**src/rtl/pwm_pkg.sv**
```systemverilog
// Shared PWM definitions: capture FSM encoding and the nominal period
// common to the 8-bit PWM generator and the capture block.
package pwm_pkg;

  localparam int unsigned PWM_PERIOD_NOM = 256;
  localparam int unsigned DUTY_W         = 8;
  localparam int unsigned DUTY_MAX       = 255;

  typedef enum logic [1:0] {
    ST_IDLE = 2'd0,
    ST_HIGH = 2'd1,
    ST_LOW  = 2'd2,
    ST_LOST = 2'd3
  } cap_state_e;

endpackage

```
**src/rtl/sync_edge.sv**
```systemverilog
// Two-flop synchronizer plus registered edge detector; rise/fall are
// single-cycle pulses aligned with the level they report.
module sync_edge (
  input  logic clk,
  input  logic rst,
  input  logic pwm_in,
  output logic level,
  output logic rise,
  output logic fall
);

  logic meta_q, meta_d;
  logic sync_q, sync_d;
  logic prev_q, prev_d;
  logic rise_q, rise_d;
  logic fall_q, fall_d;

  always_comb begin
    meta_d = pwm_in;
    sync_d = meta_q;
    prev_d = sync_q;
    rise_d = sync_q & ~prev_q;
    fall_d = ~sync_q & prev_q;
  end

  always_ff @(posedge clk or posedge rst) begin
    if (rst) begin
      meta_q <= 1'b0;
      sync_q <= 1'b0;
      prev_q <= 1'b0;
      rise_q <= 1'b0;
      fall_q <= 1'b0;
    end else begin
      meta_q <= meta_d;
      sync_q <= sync_d;
      prev_q <= prev_d;
      rise_q <= rise_d;
      fall_q <= fall_d;
    end
  end

  assign level = prev_q;
  assign rise  = rise_q;
  assign fall  = fall_q;

endmodule

```
**src/rtl/pwm_capture.sv**
```systemverilog
// PWM capture: measures high time and rise-to-rise period of pwm_in,
// publishing a report on every completed period or on input loss.
module pwm_capture
  import pwm_pkg::*;
#(
  parameter int unsigned CNT_W      = 16,
  parameter int unsigned PERIOD_NOM = PWM_PERIOD_NOM,
  parameter int unsigned TIMEOUT    = 1024
) (
  input  logic              clk,
  input  logic              rst,
  input  logic              pwm_in,
  output logic [DUTY_W-1:0] duty_out,
  output logic [CNT_W-1:0]  high_cnt,
  output logic [CNT_W-1:0]  period_cnt,
  output logic              valid,
  output logic              period_err,
  output logic              timeout
);

  localparam int unsigned       IDLE_W   = $clog2(TIMEOUT + 1);
  localparam logic [CNT_W-1:0]  CNT_MAX  = '1;
  localparam logic [IDLE_W-1:0] IDLE_MAX = '1;

  logic lvl, rise, fall;

  sync_edge u_sync_edge (
    .clk    (clk),
    .rst    (rst),
    .pwm_in (pwm_in),
    .level  (lvl),
    .rise   (rise),
    .fall   (fall)
  );

  cap_state_e        state_q, state_d;
  logic [CNT_W-1:0]  cnt_q, cnt_d;
  logic [CNT_W-1:0]  high_lat_q, high_lat_d;
  logic [IDLE_W-1:0] idle_q, idle_d;
  logic [DUTY_W-1:0] duty_q, duty_d;
  logic [CNT_W-1:0]  high_q, high_d;
  logic [CNT_W-1:0]  period_q, period_d;
  logic              valid_q, valid_d;
  logic              perr_q, perr_d;
  logic              tmo_q, tmo_d;

  always_comb begin
    state_d    = state_q;
    cnt_d      = (cnt_q == CNT_MAX) ? cnt_q : cnt_q + CNT_W'(1);
    high_lat_d = high_lat_q;
    idle_d     = (rise || fall) ? '0
               : ((idle_q == IDLE_MAX) ? idle_q : idle_q + IDLE_W'(1));
    duty_d     = duty_q;
    high_d     = high_q;
    period_d   = period_q;
    valid_d    = 1'b0;
    perr_d     = perr_q;
    tmo_d      = tmo_q;

    case (state_q)
      ST_IDLE: begin
        if (rise) begin
          state_d = ST_HIGH;
          cnt_d   = CNT_W'(1);
        end
      end
      ST_HIGH: begin
        if (fall) begin
          high_lat_d = cnt_q;
          state_d    = ST_LOW;
        end
      end
      ST_LOW: begin
        // Rise closes the period: cnt_q holds the rise-to-rise distance.
        if (rise) begin
          duty_d   = (high_lat_q > CNT_W'(DUTY_MAX)) ? DUTY_W'(DUTY_MAX)
                                                     : high_lat_q[DUTY_W-1:0];
          high_d   = high_lat_q;
          period_d = cnt_q;
          perr_d   = (cnt_q != CNT_W'(PERIOD_NOM));
          valid_d  = 1'b1;
          cnt_d    = CNT_W'(1);
          state_d  = ST_HIGH;
        end
      end
      ST_LOST: begin
        if (rise) begin
          cnt_d   = CNT_W'(1);
          tmo_d   = 1'b0;
          state_d = ST_HIGH;
        end
      end
      default: state_d = ST_IDLE;
    endcase

    // Input loss; cannot coincide with an edge since edges clear idle_d.
    if (state_q != ST_LOST && idle_d == IDLE_W'(TIMEOUT)) begin
      state_d  = ST_LOST;
      tmo_d    = 1'b1;
      valid_d  = 1'b1;
      period_d = '0;
      perr_d   = 1'b0;
      if (lvl) begin
        duty_d = DUTY_W'(DUTY_MAX);
        high_d = cnt_d;
      end else begin
        duty_d = '0;
        high_d = '0;
      end
    end
  end

  always_ff @(posedge clk or posedge rst) begin
    if (rst) begin
      state_q    <= ST_IDLE;
      cnt_q      <= '0;
      high_lat_q <= '0;
      idle_q     <= '0;
      duty_q     <= '0;
      high_q     <= '0;
      period_q   <= '0;
      valid_q    <= 1'b0;
      perr_q     <= 1'b0;
      tmo_q      <= 1'b0;
    end else begin
      state_q    <= state_d;
      cnt_q      <= cnt_d;
      high_lat_q <= high_lat_d;
      idle_q     <= idle_d;
      duty_q     <= duty_d;
      high_q     <= high_d;
      period_q   <= period_d;
      valid_q    <= valid_d;
      perr_q     <= perr_d;
      tmo_q      <= tmo_d;
    end
  end

  assign duty_out   = duty_q;
  assign high_cnt   = high_q;
  assign period_cnt = period_q;
  assign valid      = valid_q;
  assign period_err = perr_q;
  assign timeout    = tmo_q;

endmodule
```
**config.mk**
```make
export PLATFORM = asap7
export DESIGN_NAME = pwm_capture
export DESIGN_NICKNAME = d
export VERILOG_FILES = /design/src/rtl/pwm_pkg.sv /design/src/rtl/sync_edge.sv /design/src/rtl/pwm_capture.sv
export SDC_FILE = /design/constraint.sdc
export NUM_CORES = 1
export LEC_CHECK = 0
export ABC_AREA = 0
export BUFFER_PORTS_ARGS = -buffer_cell BUFx2_ASAP7_75t_R
export CORE_MARGIN = 0.5
export CORE_UTILIZATION = 25
export CORNER = WC
export CTS_BUF_LIST = BUFx8_ASAP7_75t_R
export DETAILED_ROUTE_END_ITERATION = 6
export GPL_ROUTABILITY_DRIVEN = 0
export HOLD_SLACK_MARGIN = 10.0
export PLACE_DENSITY = 0.47
export SYNTH_ARGS = -nofsm -noshare
export SYNTH_HDL_FRONTEND = slang
export SYNTH_SLANG_ARGS = --single-unit
```
**constraint.sdc**
```tcl
# times in ps, capacitances in fF
create_clock -name clk -period 680 [get_ports clk]
set_clock_uncertainty 15 [all_clocks]
set_input_delay 136 -clock clk [delete_from_list [all_inputs] [get_ports clk]]
set_output_delay 136 -clock clk [all_outputs]
set_load 1 [all_outputs]
```
==> Word-level counts from Yosys, hierarchy flattened <==
Cells that the tools add are included.
{ "classes": {"reduce_logical": 11, "n_bitwise": 4, "addsub": 2, "muxes": 30, "eq_ne": 10, "order_cmp": 1} }
{ "op_table": {"columns": ["operator", "count"], "rows": [
  ["16-bit 2-to-1 mux", 10],
  ["8-bit 2-to-1 mux", 5],
  ["11-bit equality test (second input constant)", 2],
  ["11-bit 2-to-1 mux", 2],
  ["16-bit by 1-bit adder with 16-bit output (second input constant)", 1],
  ["16-bit equality test (second input constant)", 1],
  ["16-bit by 8-bit > comparator with 1-bit output (second input constant)", 1],
  ["16-bit by 9-bit inequality test with 1-bit output (second input constant)", 1],
  ["11-bit by 1-bit adder with 11-bit output (second input constant)", 1],
  ["1-bit 2-to-1 mux", 9],
  ["2-bit AND reduction", 4],
  ["2-bit 2-to-1 mux", 3],
  ["2-bit nonzero test", 3],
  ["2-bit equality test (second input constant)", 2],
  ["2-bit case mux with 2 select lines", 1],
  ["3-bit by 1-bit inequality test with 1-bit output (second input constant)", 1],
  ["3-bit by 2-bit inequality test with 1-bit output (second input constant)", 1],
  ["3-bit OR reduction", 1],
  ["1-bit AND", 2],
  ["2-bit by 1-bit equality test with 1-bit output (second input constant)", 1],
  ["2-bit logical NOT", 1],
  ["2-bit inequality test (second input constant)", 1],
  ["1-bit inverter", 2],
  ["1-bit logical AND", 1],
  ["1-bit logical OR", 1]
]} }
{ "word_totals": {"register_bits": 93, "input_bits": 3, "word_cells": 73, "out_inout_bits": 43} }

==> Longest topological paths before layout <==
Gate-level depths: netlist of run 1.
{ "depth": {"ltp_word": 7, "depth_mapped": 7, "mapped_depth_nobuf": 5} }

==> Cells and area by module <==
From an unflattened synthesis of run 1, not the netlist that was laid out.
{ "hier_totals": {"cells_unflattened": 468, "area_unflattened_um2": 69.168} }
{ "by_module_without_submodules": {"columns": ["mod", "seq_area_each_um2", "instances", "cells_per_inst", "area_each_um2"], "rows": [
  ["pwm_capture", 33.359, 1, 454, 66.587],
  ["sync_edge", 1.895, 1, 14, 2.581]
]} }

==> Worst setup path before layout of run 1 <==
No wires, ideal clock.
{ "synth_path": {"kind": "register -> register", "from": "register idle_q[0]", "to": "register high_q[0] (netlist: high_cnt[0])", "setup_ps": 33.9, "setup_slack_ps": 156.9, "synth_period_minus_slack_ps": 523.1, "n_path_buf": 2, "t_arrival_ps": 474.2, "stages_incl_launch_ff": 8, "t_required_ps": 631.1, "cell_sequence": "DFFASRHQNx1 > OR4x1 > BUFx6f > OR4x1 > OR3x2 > NOR2x2 > BUFx3 > AO21x2"} }
{ "synth_via": {"elab_chain_cells": 7, "elab_cells_between_ends": 10, "cone_classes": "add/sub: 1; eq/ne: 2; mux: 3; reduce/logical: 4"} }
{ "synth_lines": {"columns": ["element", "line_no", "source"], "rows": [
  ["start, declared", "pwm_capture.sv:39", "logic [IDLE_W-1:0] idle_q, idle_d;"],
  ["start signal, assigned", "pwm_capture.sv:129", "idle_q <= idle_d;"],
  ["11-bit by 1-bit adder with 11-bit output / 11-bit equality test (equally long branches)", "pwm_capture.sv:52", ": ((idle_q == IDLE_MAX) ? idle_q : idle_q + IDLE_W'(1));"],
  ["11-bit 2-to-1 mux *", "pwm_capture.sv:52", null],
  ["11-bit 2-to-1 mux *", "pwm_capture.sv:51", "idle_d = (rise || fall) ? '0"],
  ["11-bit equality test *", "pwm_capture.sv:97", "if (state_q != ST_LOST && idle_d == IDLE_W'(TIMEOUT)) begin"],
  ["1-bit logical AND *", "pwm_capture.sv:97", null],
  ["2-bit nonzero test (no line)", null, null],
  ["2-bit AND reduction (no line)", null, null],
  ["end signal, assigned", "pwm_capture.sv:131", "high_q <= high_d;"],
  ["end, declared", "pwm_capture.sv:41", "logic [CNT_W-1:0] high_q, high_d;"]
]} }
Every way passes the cells marked *; elsewhere a longest branch is shown, timed or not.
A chain may end at the register's enable or synchronous reset.

==> Worst setup path in the final report of run 1 <==
Same ends and word-level chain as after synthesis.

==> results of run 1 <==
-- metrics by stage --
stage / cells / area, um^2
after floorplan: 555 / 71.94
after global placement: 681 / 75.68
after detailed placement: 681 / 75.68
after CTS: 697 / 78.06
after global routing: 697 / 78.06
final: 697 / 78.06
-- worst min path at each step --
stage,startpoint,endpoint,slack [ps],cells after the start
after global placement,u_sync_edge.meta_q,u_sync_edge.prev_d,55,1
after detailed placement,u_sync_edge.meta_q,u_sync_edge.prev_d,58,1
after floorplan,u_sync_edge.meta_q,u_sync_edge.prev_d,52,1
after global routing,pwm_in,u_sync_edge.meta_q,34,1
final,pwm_in,u_sync_edge.meta_q,40,1
after CTS,pwm_in,u_sync_edge.meta_q,37,1
-- worst max-delay path, delay by kind of cell, from the launching register on --
| kind | cells | cell delay [ps] |
|---|---|---|
| AOI/OAI and AO/OA | 1 | 52 |
| DFF | 1 | 121 |
| and+or+nand+nor | 4 | 372 |
-- report_power, final --
group	internal, W	switching, W	leakage [nW]
combinational	0.000103	0.0000786	433
sequential	0.000181	0.0000328	218
clock	0.0000393	0.0000476	39.0
-- cell usage in the layout (no fill, tap or decap), drive strengths merged, types with 2 or more instances in the layout --
cell and instances:
BUF 62, NOR2 7, AOI21 2, AND4 5, OA21 23, AND3 8, OAI21 9, NAND2 46
XNOR2 6, NOR3 4, INV 80, OR3 13, AOI22 9, AO21 38, TIEHI 93, OR4 10
OR2 6, XOR2 4, OA211 39, AND2 15, DFFASRHQN 93
-- routing by layer --
layer / up-vias / wire [um]
M1: 1628 / -
M6: 0 / 0
M5: 0 / 36
M3: 176 / 677
M7: - / 0
M2: 2561 / 602
M4: 38 / 66
-- area by class of cell --
cell class                      instances  area [um^2]  area share [%]
Inverter                               74        3.281           4.202
Multi-Input combinational cell        248        25.62           32.82
Tap cell                              120        3.499           4.483
Timing Repair Buffer                   53        3.966           5.080
Sequential cell                        93        35.25           45.16
Clock inverter                          7       0.8019           1.027
Clock buffer                            9        1.575           2.017
Tie cell                               93        4.068           5.211
-- registers in the layout, indices dropped and copies added (netlist names), 2 cells and up --
register and count:
state_q 2, idle_q 11, period_cnt 16, high_cnt 16, cnt_q 16, duty_out 8
high_lat_q 16
-- cells by family (layout without fill, tap and decap cells) --
group / after synthesis / in the layout / synth area share (%)
AOI/OAI and AO/OA: 123 / 123 / 19.64
buffers and inverters: 121 / 143 / 10.30
and+or+nand+nor: 115 / 115 / 15.71
DFF: 93 / 93 / 51.91
xor gates and xnor gates: 10 / 10 / 2.362
other: 1 / 93 / 0.06441
==> impl_results.md, run 1 <==
* Outcome: complete, no violations
* Most used cell along the critical path: OR4x1
* Clock Latency Late Sink at 80 ps
* Worst Setup SP: idle_q[0]
* Final hold vios at 0
* Layout cell share with drive strength beyond 1 at 29.64%
* M2 Resource Use GR at 13.51%
* Ports at 46
* # rows at 60
* CTS tree: built
* Post-layout util at 29.35%
* Total leakage power at 690.1 nW
* Cts bufs inserted at 9
* Post-synth top cells: DFFASRHQNx1, INVx1, NAND2x1
* First-pass GRT wire length at 2157 um
* Post-synth ARST share at 100.0%
* GRT overflow at 0
* Area contributors post-synth: DFFASRHQNx1, OA211x2, NAND2x1
* Post-synthesis average cell area at 0.1467 um^2
* Critical Path Sink Type: flip-flop
* Fmax at 1685 MHz
* Primary FF master, synth: DFFASRHQNx1
* Total GRT Usage at 5.624%
* Die area at 305.6 um^2
* Setup TNS at 0 ps
* Via count at 4403
* Crit path max-delay cell type: DFFASRHQNx1
* CTS H-Tree Depth at 3
* M3 Track Usage GR at 10.96%
* CP required at 715 ps
* Least-Margin Pin Slew at 277.7 ps
* Initial core utilization at 25.54%
* Routed Antenna Nets at 0
* Tot Pwr at 0.0004834 W
* Final Setup Violations at 0
* Post-CTS setup buffers at 0
* R2R cell count at 5
* Peak supply drop at 1503 uV
* Register-to-register setup slack at 86 ps
* DR vias/cell at 6.317
* Setup Crit Path Kind: flip-flop to flip-flop
* Hold Buf Count CTS at 0
* Clock sink count at 93
* M4 Track Usage GR at 1.250%
* Crit share post-route at 87.29%
* Nets at 575
* CP Launch Type: flip-flop
* R2r startpoint: idle_q[0]
* Max FO, Critical Path at 17
* Pre-Repair DR Iteration Count at 3
* RSZ-0062 raised after global routing: no
* Vias in the first global route at 4033
* Crit-path cells: OR4x1, OR4x1, OR3x2, NOR2x2, AO21x2
* Core ar. at 265.9 um^2
* DRT iter0 DRCs at 59
* Worst setup margin at 86.46 ps
* Largest net degree at the start of global routing at 75
* Register area share after synthesis at 51.91%
* Die W at 17.48 um
* Ant. Diodes at 0
* RR Endpoint: high_cnt[0]
* DIE HEIGHT at 17.48 um
* Mapped Area at 67.91 um^2
* FF+latch count, synth at 93
* Total routed wirelength at 1383 um
* Worst path arrival time at 629 ps
* Clock-pin slew on the worst setup and hold paths at 28 ps
* Post-DP HPWL at 983.2 um
* Cell accounting for the most synthesized area: DFFASRHQNx1
* Synth-to-Final Area Change at 14.94%
* CP endpoint: high_cnt[0]
* Final Slew Violations at 0
* Post-synthesis instance total at 463
* Crit path time final at 593.5 ps
* Yosys top cell area share at 51.91%
* Maxcap violations at 0
* Drt wl/cell at 1.984 um
* Worst slack, placed at 93.07 ps
* Hold Slack at 40.18 ps
* Hold WC Path Type: primary input to flip-flop
* Fill cells at 1220
* Slowest stage delay, CP at 121 ps
* Gr busiest metal: M2
* Slew margin rel. at 13.23%
* Root Buffer: BUFx8
* Most frequent cell after synthesis: DFFASRHQNx1
* Power per Cell Area at 6193 mW/mm^2
* Port bufs at 45
* Yosys synthesis warning count at 1
* Cts repair resizes at 0
* Yosys cell types at 30
* DR DRC count at 0
* Clock buffer depth at 2
Power figures use the tool's default switching activity.
==> run 2: changes to the inputs <==
--- a/config.mk
+++ b/config.mk
@@ -7,6 +7,8 @@
 export LEC_CHECK = 0
 export ABC_AREA = 0
 export BUFFER_PORTS_ARGS = -buffer_cell BUFx2_ASAP7_75t_R
+export CELL_PAD_IN_SITES_DETAIL_PLACEMENT = 0
+export CELL_PAD_IN_SITES_GLOBAL_PLACEMENT = 2
 export CORE_MARGIN = 0.5
 export CORE_UTILIZATION = 25
 export CORNER = WC
@@ -14,7 +16,9 @@
 export DETAILED_ROUTE_END_ITERATION = 6
 export GPL_ROUTABILITY_DRIVEN = 0
 export HOLD_SLACK_MARGIN = 10.0
-export PLACE_DENSITY = 0.47
+export PLACE_DENSITY = 0.6
 export SYNTH_ARGS = -nofsm -noshare
 export SYNTH_HDL_FRONTEND = slang
+export SYNTH_HIERARCHICAL = 1
+export SYNTH_MINIMUM_KEEP_SIZE = 0
 export SYNTH_SLANG_ARGS = --single-unit
==> run 2 against run 1 <==
Core utilization is 0.56 points lower. Total power is 4.9% lower. Sequential share of layout area is 0.33 points lower. Critical endpoint is now high_cnt[14]. Die area is 1.7% higher. Critical path depth is 1 higher.
==> impl_results.md, run 2 <==
* Outcome: complete, no violations
* Post-DP HPWL at 1063 um (+8.1%)
* CP Launch Type: flip-flop
* Die W at 17.63 um (+0.87%)
* Worst slack, placed at 111.2 ps (+18.17 ps)
* FF+latch count, synth at 93 (unchanged)
* Crit share post-route at 84.21% (-3.1 points)
* Initial core utilization at 25.33% (-0.20 points)
* # rows at 61 (+1.7%)
* Crit path max-delay cell type: DFFASRHQNx1
* Via count at 4578 (+4.0%)
* Final Setup Violations at 0 (unchanged)
* Most used cell along the critical path: OR4x1
* Synthesized-area fraction occupied by adder cells at 0% (unchanged)
* DRT iter0 DRCs at 110 (+86%)
* Post-synth ARST share at 100.0% (unchanged)
* Area contributors post-synth: DFFASRHQNx1, BUFx2, INVx1
* Nets at 574 (-0.17%)
* Hold WC Path Type: primary input to flip-flop
* Layout cell share with drive strength beyond 1 at 25.00% (-4.6 points)
* Vias in the first global route at 4159 (+3.1%)
* Post-synthesis average cell area at 0.1478 um^2 (+0.76%)
* Crit-path cells: OR4x1, OR2x2, OR4x1, AND2x4, INVx2, OA22x2
* CP delay by family, top: simple AND/OR/NAND/NOR gates
* Worst path arrival time at 608 ps (-21 ps)
* Worst setup margin at 107.4 ps (+20.90 ps)
* Setup TNS at 0 ps (unchanged)
* Tot Pwr at 0.0004598 W (-4.9%)
* Ant. Diodes at 0 (unchanged)
* Largest net degree at the start of global routing at 60 (-20%)
* Final Slew Violations at 0 (unchanged)
* Most frequent cells in the layout: DFFASRHQNx1, TIEHIx1, INVx1, BUFx2
* Fmax at 1746 MHz (+3.6%)
* Cts repair resizes at 0 (unchanged)
* Setup Crit Path Kind: flip-flop to flip-flop
* Synth-to-Final Area Change at 13.68%
* Total leakage power at 696.0 nW (+0.87%)
* Mapped Area at 69.17 um^2 (+1.8%)
* GRT overflow at 0 (unchanged)
* Slew margin rel. at 14.87% (+1.6 points)
* Peak supply drop at 1706 uV (+14%)
* Primary FF master, synth: DFFASRHQNx1
* Ports at 46 (unchanged)
* Power per Cell Area at 5848 mW/mm^2 (-5.6%)
* Worst path bufs/invs at 1 (+1)
* Pre-Repair DR Iteration Count at 4 (+1)
* Total routed wirelength at 1487 um (+7.5%)
* Hold Buf Count CTS at 0 (unchanged)
* First-pass GRT wire length at 2299 um (+6.6%)
* CP required at 715 ps (about the same)
* Port bufs at 45 (unchanged)
* Die area at 310.9 um^2 (+1.7%)
* XOR/XNOR Fraction of Synth Area at 0.6956% (-1.7 points)
* Critical Path Sink Type: flip-flop
* Least-Margin Pin Slew at 272.4 ps (-5.271 ps)
* Clock sink count at 93 (unchanged)
* DIE HEIGHT at 17.63 um (+0.87%)
* Post-synthesis instance total at 468 (+1.1%)
* CTS tree: built
* CTS H-Tree Depth at 3 (unchanged)
* Yosys cell types at 33 (+10%)
* Cell accounting for the most synthesized area: DFFASRHQNx1
* Largest family of logic cells by synthesized area: compound AO/OA/AOI/OAI gates
* Clock-pin slew on the worst setup and hold paths at 28 ps (about the same)
* Register area share after synthesis at 50.97% (-0.94 points)
* Drt wl/cell at 2.130 um (+7.4%)
* Total GRT Usage at 6.025% (+0.40 points)
* Post-CTS setup buffers at 0 (unchanged)
* Slowest stage delay, CP at 118 ps (-3 ps)
* Yosys synthesis warning count at 33 (+32)
* Post-synthesis compound-gate area fraction at 19.41% (-0.23 points)
* Clock buffer depth at 2 (unchanged)
* Clock Latency Late Sink at 79 ps (about the same)
* Routed Antenna Nets at 0 (unchanged)
* Simple-gate share of the synthesized area at 18.57% (+2.9 points)
* DR DRC count at 0 (unchanged)
* Post-synth top cells: DFFASRHQNx1, INVx1, BUFx2
* Root Buffer: BUFx8
* Crit path time final at 572.6 ps (-20.90 ps)
* Final hold vios at 0 (unchanged)
* Most frequent cell after synthesis: DFFASRHQNx1
* RSZ-0062 raised after global routing: no
* Max FO, Critical Path at 14 (-3)
* DR vias/cell at 6.559 (+3.8%)
* Maxcap violations at 0 (unchanged)
* Cts bufs inserted at 9 (unchanged)
* Core ar. at 273.0 um^2 (+2.7%)
* Yosys top cell area share at 50.97% (-0.94 points)
## run 2: final cells by class
class | count | area, um^2
fillers | 1273 | 194.4
clock buffers | 9 | 1.575
inverters | 66 | 3.033
clock inverters | 7 | 0.5249
repair buffers | 52 | 3.864
multi-input cells | 256 | 26.75
tie cells | 93 | 4.068
flip-flops and latches | 93 | 35.25
well taps | 122 | 3.558
## run 2: worst paths after layout
path / from / to / slack (ps) / cells past startpoint
max in group asynchronous: rst / period_cnt[0] / 402 / 3
min in group asynchronous: rst / u_sync_edge/level / 59 / 2
setup / recovery: idle_q[0] / high_cnt[14] / 107 / 6
setup reg to reg: idle_q[0] / high_cnt[14] / 107 / 6
hold / removal: pwm_in / u_sync_edge/meta_q / 40 / 1
hold reg to reg: u_sync_edge/meta_q / u_sync_edge/prev_d / 53 / 1
## run 2: metrics by stage
| stage | hold slack, ps | area (um^2) | cells | util, % |
|---|---|---|---|---|
| 2_1_floorplan | 52.23 | 73.15 | 559 | - |
| 3_3_place_gp | 53.13 | 76.53 | 682 | 28.03 |
| 3_5_place_dp | 53.64 | 76.53 | 682 | 28.03 |
| 4_1_cts | 37.22 | 78.63 | 698 | 28.80 |
| 5_1_grt | 34.39 | 78.63 | 698 | 28.80 |
| 6_report | 39.78 | 78.63 | 698 | 28.80 |
## run 2: logic make-up (layout without fill, tap and decap cells)
logic type,count (synthesis),after routing
xor gates and xnor gates,3,3
other,2,93
DFF,93,93
buffers and inverters,117,134
and+or+nand+nor,135,135
AOI/OAI and AO/OA,118,118
## run 2: worst reg2reg max path, delay by kind of cell, from the launching register on
kind            cells  stage delay [ps]
buf+inv             1               67
compound gates      1               60
flops               1              118
simple gates        4              285
## run 2: report_power, final
| part | total, W | internal [W] | switching, W | leakage, nW |
|---|---|---|---|---|
| combinational | 0.000157 | 0.0000837 | 0.0000731 | 442 |
| sequential | 0.000218 | 0.000180 | 0.0000380 | 216 |
| clock | 0.0000847 | 0.0000387 | 0.0000460 | 37.5 |
## run 2: per-layer routing
metal / vias to the layer above / share of wire, % / GRT usage [%] / wire length, um
M3: 215 / 49 / 11.97 / 730
M2: 2668 / 43 / 14.64 / 646
M1: 1658 / - / - / -
M4: 37 / 5.5 / 1.459 / 82
M6: 0 / 0 / 0 / 0
M7: - / 0 / 0 / 0
M5: 0 / 1.9 / 1.424 / 28
==> run 3: changes to the inputs <==
--- a/config.mk
+++ b/config.mk
@@ -5,7 +5,7 @@
 export SDC_FILE = /design/constraint.sdc
 export NUM_CORES = 1
 export LEC_CHECK = 0
-export ABC_AREA = 0
+export ABC_AREA = 1
 export BUFFER_PORTS_ARGS = -buffer_cell BUFx2_ASAP7_75t_R
 export CELL_PAD_IN_SITES_DETAIL_PLACEMENT = 0
 export CELL_PAD_IN_SITES_GLOBAL_PLACEMENT = 2
==> constraint.sdc (replaced) <==
# times in ps, capacitances in fF
create_clock -name clk -period 590 [get_ports clk]
set_clock_uncertainty 15 [all_clocks]
set_input_delay 118 -clock clk [delete_from_list [all_inputs] [get_ports clk]]
set_output_delay 118 -clock clk [all_outputs]
set_load 1 [all_outputs]
==> run 3 against run 2 <==
Design area up 3.7%. Die area up 0.42%. Non-clock buffer count up 1. Fmax up 8.6%. Critical path depth up 2. Routed wire length down 3.6%. First-iteration DRC count down 27%. Worst hold slack worse by 17 ps. Clock-buffer cell count up 1. Critical path type unchanged. Largest cell class unchanged.
==> impl_results.md, run 3 <==
* Fmax at 1897 MHz (+8.6%)
* First-pass GRT wire length at 2321 um (+0.96%)
* Final Setup Violations at 0 (unchanged)
* Setup TNS at 0 ps (unchanged)
* Multi-input logic area at 28.31 um^2 (+5.8%)
* Clock buffer depth at 2 (unchanged)
* Port bufs at 45 (unchanged)
* Post-synth ARST share at 100.0% (unchanged)
* Crit share post-route at 89.36% (+5.1 points)
* Routed wl M4 at 76 um (-7.3%)
* Nets at 614 (+7.0%)
* Peak supply drop at 1528 uV (-10%)
* Register area at 35.25 um^2 (unchanged)
* CP Launch Type: flip-flop
* Ant. Diodes at 0 (unchanged)
* Worst path bufs/invs at 1 (unchanged)
* Critical Path Sink Type: flip-flop
* Cts bufs inserted at 9 (unchanged)
* Fill cells at 1305 (+2.5%)
* Via count at 4346 (-5.1%)
* Placed Area at 79.40 um^2 (+3.8%)
* CP required at 623 ps (-92 ps)
* Ports at 46 (unchanged)
* Routed wl M3 at 646 um (-12%)
* Slowest stage delay, CP at 116 ps (-2 ps)
* Max FO, Critical Path at 33 (+19)
* Worst Setup SP: idle_q[0]
* Synth-to-Final Area Change at 17.36%
* Crit path max-delay cell type: DFFASRHQNx1
* Final Slew Violations at 0 (unchanged)
* Layout cell share with drive strength beyond 1 at 19.64% (-5.4 points)
* Pre-Repair DR Iteration Count at 4 (unchanged)
* Outcome: complete, no violations
* Die area at 312.2 um^2 (+0.42%)
* Clock-pin slew on the worst setup and hold paths at 27 ps (about the same)
* R2r startpoint: idle_q[0]
* Most frequent cell after synthesis: DFFASRHQNx1
* WL M2 at 684 um (+5.9%)
* CTS tree: built
* Highest layer used for signal routing: M5
* Total routed wirelength at 1433 um (-3.6%)
* Tot Pwr at 0.0004498 W (-2.2%)
* Total GRT Usage at 5.870% (-0.16 points)
* DR DRC count at 0 (unchanged)
* Power per Cell Area at 5517 mW/mm^2 (-5.7%)
* Cell accounting for the most synthesized area: DFFASRHQNx1
* Vias in the first global route at 4036 (-3.0%)
* Clock Latency Late Sink at 79 ps (about the same)
* DIE HEIGHT at 17.67 um (+0.21%)
* Finished Cell Area at 81.53 um^2 (+3.7%)
* Maxcap violations at 0 (unchanged)
* Crit-path cells: NOR2x2, NAND2x2, NOR3x2, NAND3x2, OAI21x1, BUFx3, NOR2x1, AOI21x1
* Yosys top cell area share at 50.75% (-0.22 points)
* Total leakage power at 765.2 nW (+9.9%)
* Hold Buf Count CTS at 0 (unchanged)
* DR vias/cell at 5.889 (-10%)
* Post-synthesis average cell area at 0.1466 um^2 (-0.83%)
* FF+latch count, synth at 93 (unchanged)
* Crit path time final at 527.2 ps (-45.42 ps)
* Register area share after synthesis at 50.75% (-0.22 points)
* Largest net degree at the start of global routing at 55 (-8.3%)
* Most frequent cells in the layout: DFFASRHQNx1, TIEHIx1, INVx1, NOR2x1, BUFx2
* Post-synth top cells: DFFASRHQNx1, INVx1, NOR2x1
* Post-synthesis instance total at 474 (+1.3%)
* Drt wl/cell at 1.942 um (-8.9%)
* Yosys synthesis warning count at 33 (unchanged)
* DRT iter0 DRCs at 80 (-27%)
* Core ar. at 273.0 um^2 (unchanged)
* Post-CTS setup buffers at 0 (unchanged)
* Worst hold start: pwm_in
* Mapped Area at 69.47 um^2 (+0.44%)
* Root Buffer: BUFx8
* Hold WC Path Type: primary input to flip-flop
* # rows at 61 (unchanged)
* Slew margin rel. at 36.93% (+22 points)
* Clock sink count at 93 (unchanged)
* CP delay by family, top: simple AND/OR/NAND/NOR gates
* RSZ-0062 raised after global routing: no
* Setup Crit Path Kind: flip-flop to flip-flop
* Initial core utilization at 25.44% (+0.11 points)
* Primary FF master, synth: DFFASRHQNx1
* CTS H-Tree Depth at 3 (unchanged)
* Worst path arrival time at 560 ps (-48 ps)
* Post-DP HPWL at 1042 um (-2.0%)
* Yosys cell types at 33 (unchanged)
* Area contributors post-synth: DFFASRHQNx1, NOR2x1, AOI21x1
* Final hold vios at 0 (unchanged)
* Least-Margin Pin Slew at 201.8 ps (-70.59 ps)
* Die W at 17.67 um (+0.21%)
* Routed Antenna Nets at 0 (unchanged)
* Hold Slack at 23.12 ps (-16.66 ps)
* Cts repair resizes at 0 (unchanged)
* GRT overflow at 0 (unchanged)
-- run 3: cell count changes after synthesis, moves of 9 or more --
cell,change
AND3x1,-9
OA211x2,-20
AOI21x1,+22
BUFx2,-30
NOR2x1,+48
OAI21x1,+11
OR3x1,-14
INVx1,+25
AO22x2,+10
AND2x2,-10
OR4x1,-11
AOI22x1,-11
-- run 3: area by class of cell --
class                      instances  share of cell area [%]
tap                              122                   4.363
inverter                          93                   5.222
clock inverter                     6                  0.4649
sequential                        93                   43.24
tie                               93                   4.989
multi-input combinational        268                   34.73
clock buffer                      10                   2.146
timing repair buffer              53                   4.846
-- run 3: path summary, 6_finish.rpt --
check,end,slack (ps),depth (start not counted)
setup / recovery,high_cnt[4],63,8
hold / removal,u_sync_edge/meta_q,23,1
setup reg to reg,high_cnt[4],63,8
hold reg to reg,u_sync_edge/prev_d,54,1
max in group asynchronous,high_cnt[4],347,3
min in group asynchronous,u_sync_edge/meta_q,42,2
-- run 3: metrics by stage --
| step | cells | util (%) | setup WS (ps) |
|---|---|---|---|
| after CTS | 738 | 29.86 | 59.10 |
| after floorplan | 565 | - | 47.90 |
| after detailed placement | 722 | 29.08 | 61.13 |
| after global placement | 722 | 29.08 | 67.66 |
| after global routing | 738 | 29.86 | 37.41 |
| final | 738 | 29.86 | 62.78 |
-- run 3: report_power, final --
| part | internal, W | switching [W] |
|---|---|---|
| combinational | 0.0000685 | 0.0000935 |
| clock | 0.0000476 | 0.0000505 |
| sequential | 0.000168 | 0.0000210 |
-- run 3: kinds of logic (layout without fill, tap and decap cells) --
family                 count (synthesis)  count (layout)  synth area share, %
AO/OA/AOI/OAI                        127             127                20.55
XOR/XNOR                               4               4               0.9234
buffers and inverters                111             162                8.374
flip-flops                            93              93                50.75
other                                  2              93               0.1259
AND/OR/NAND/NOR                      137             137                19.29
-- run 3: per-layer routing --
metal,vias to the layer above,global-route usage (%)
M1,1667,-
M2,2489,15.59
M3,157,10.39
M4,33,1.521
M5,0,1.550
M6,0,0
M7,-,0
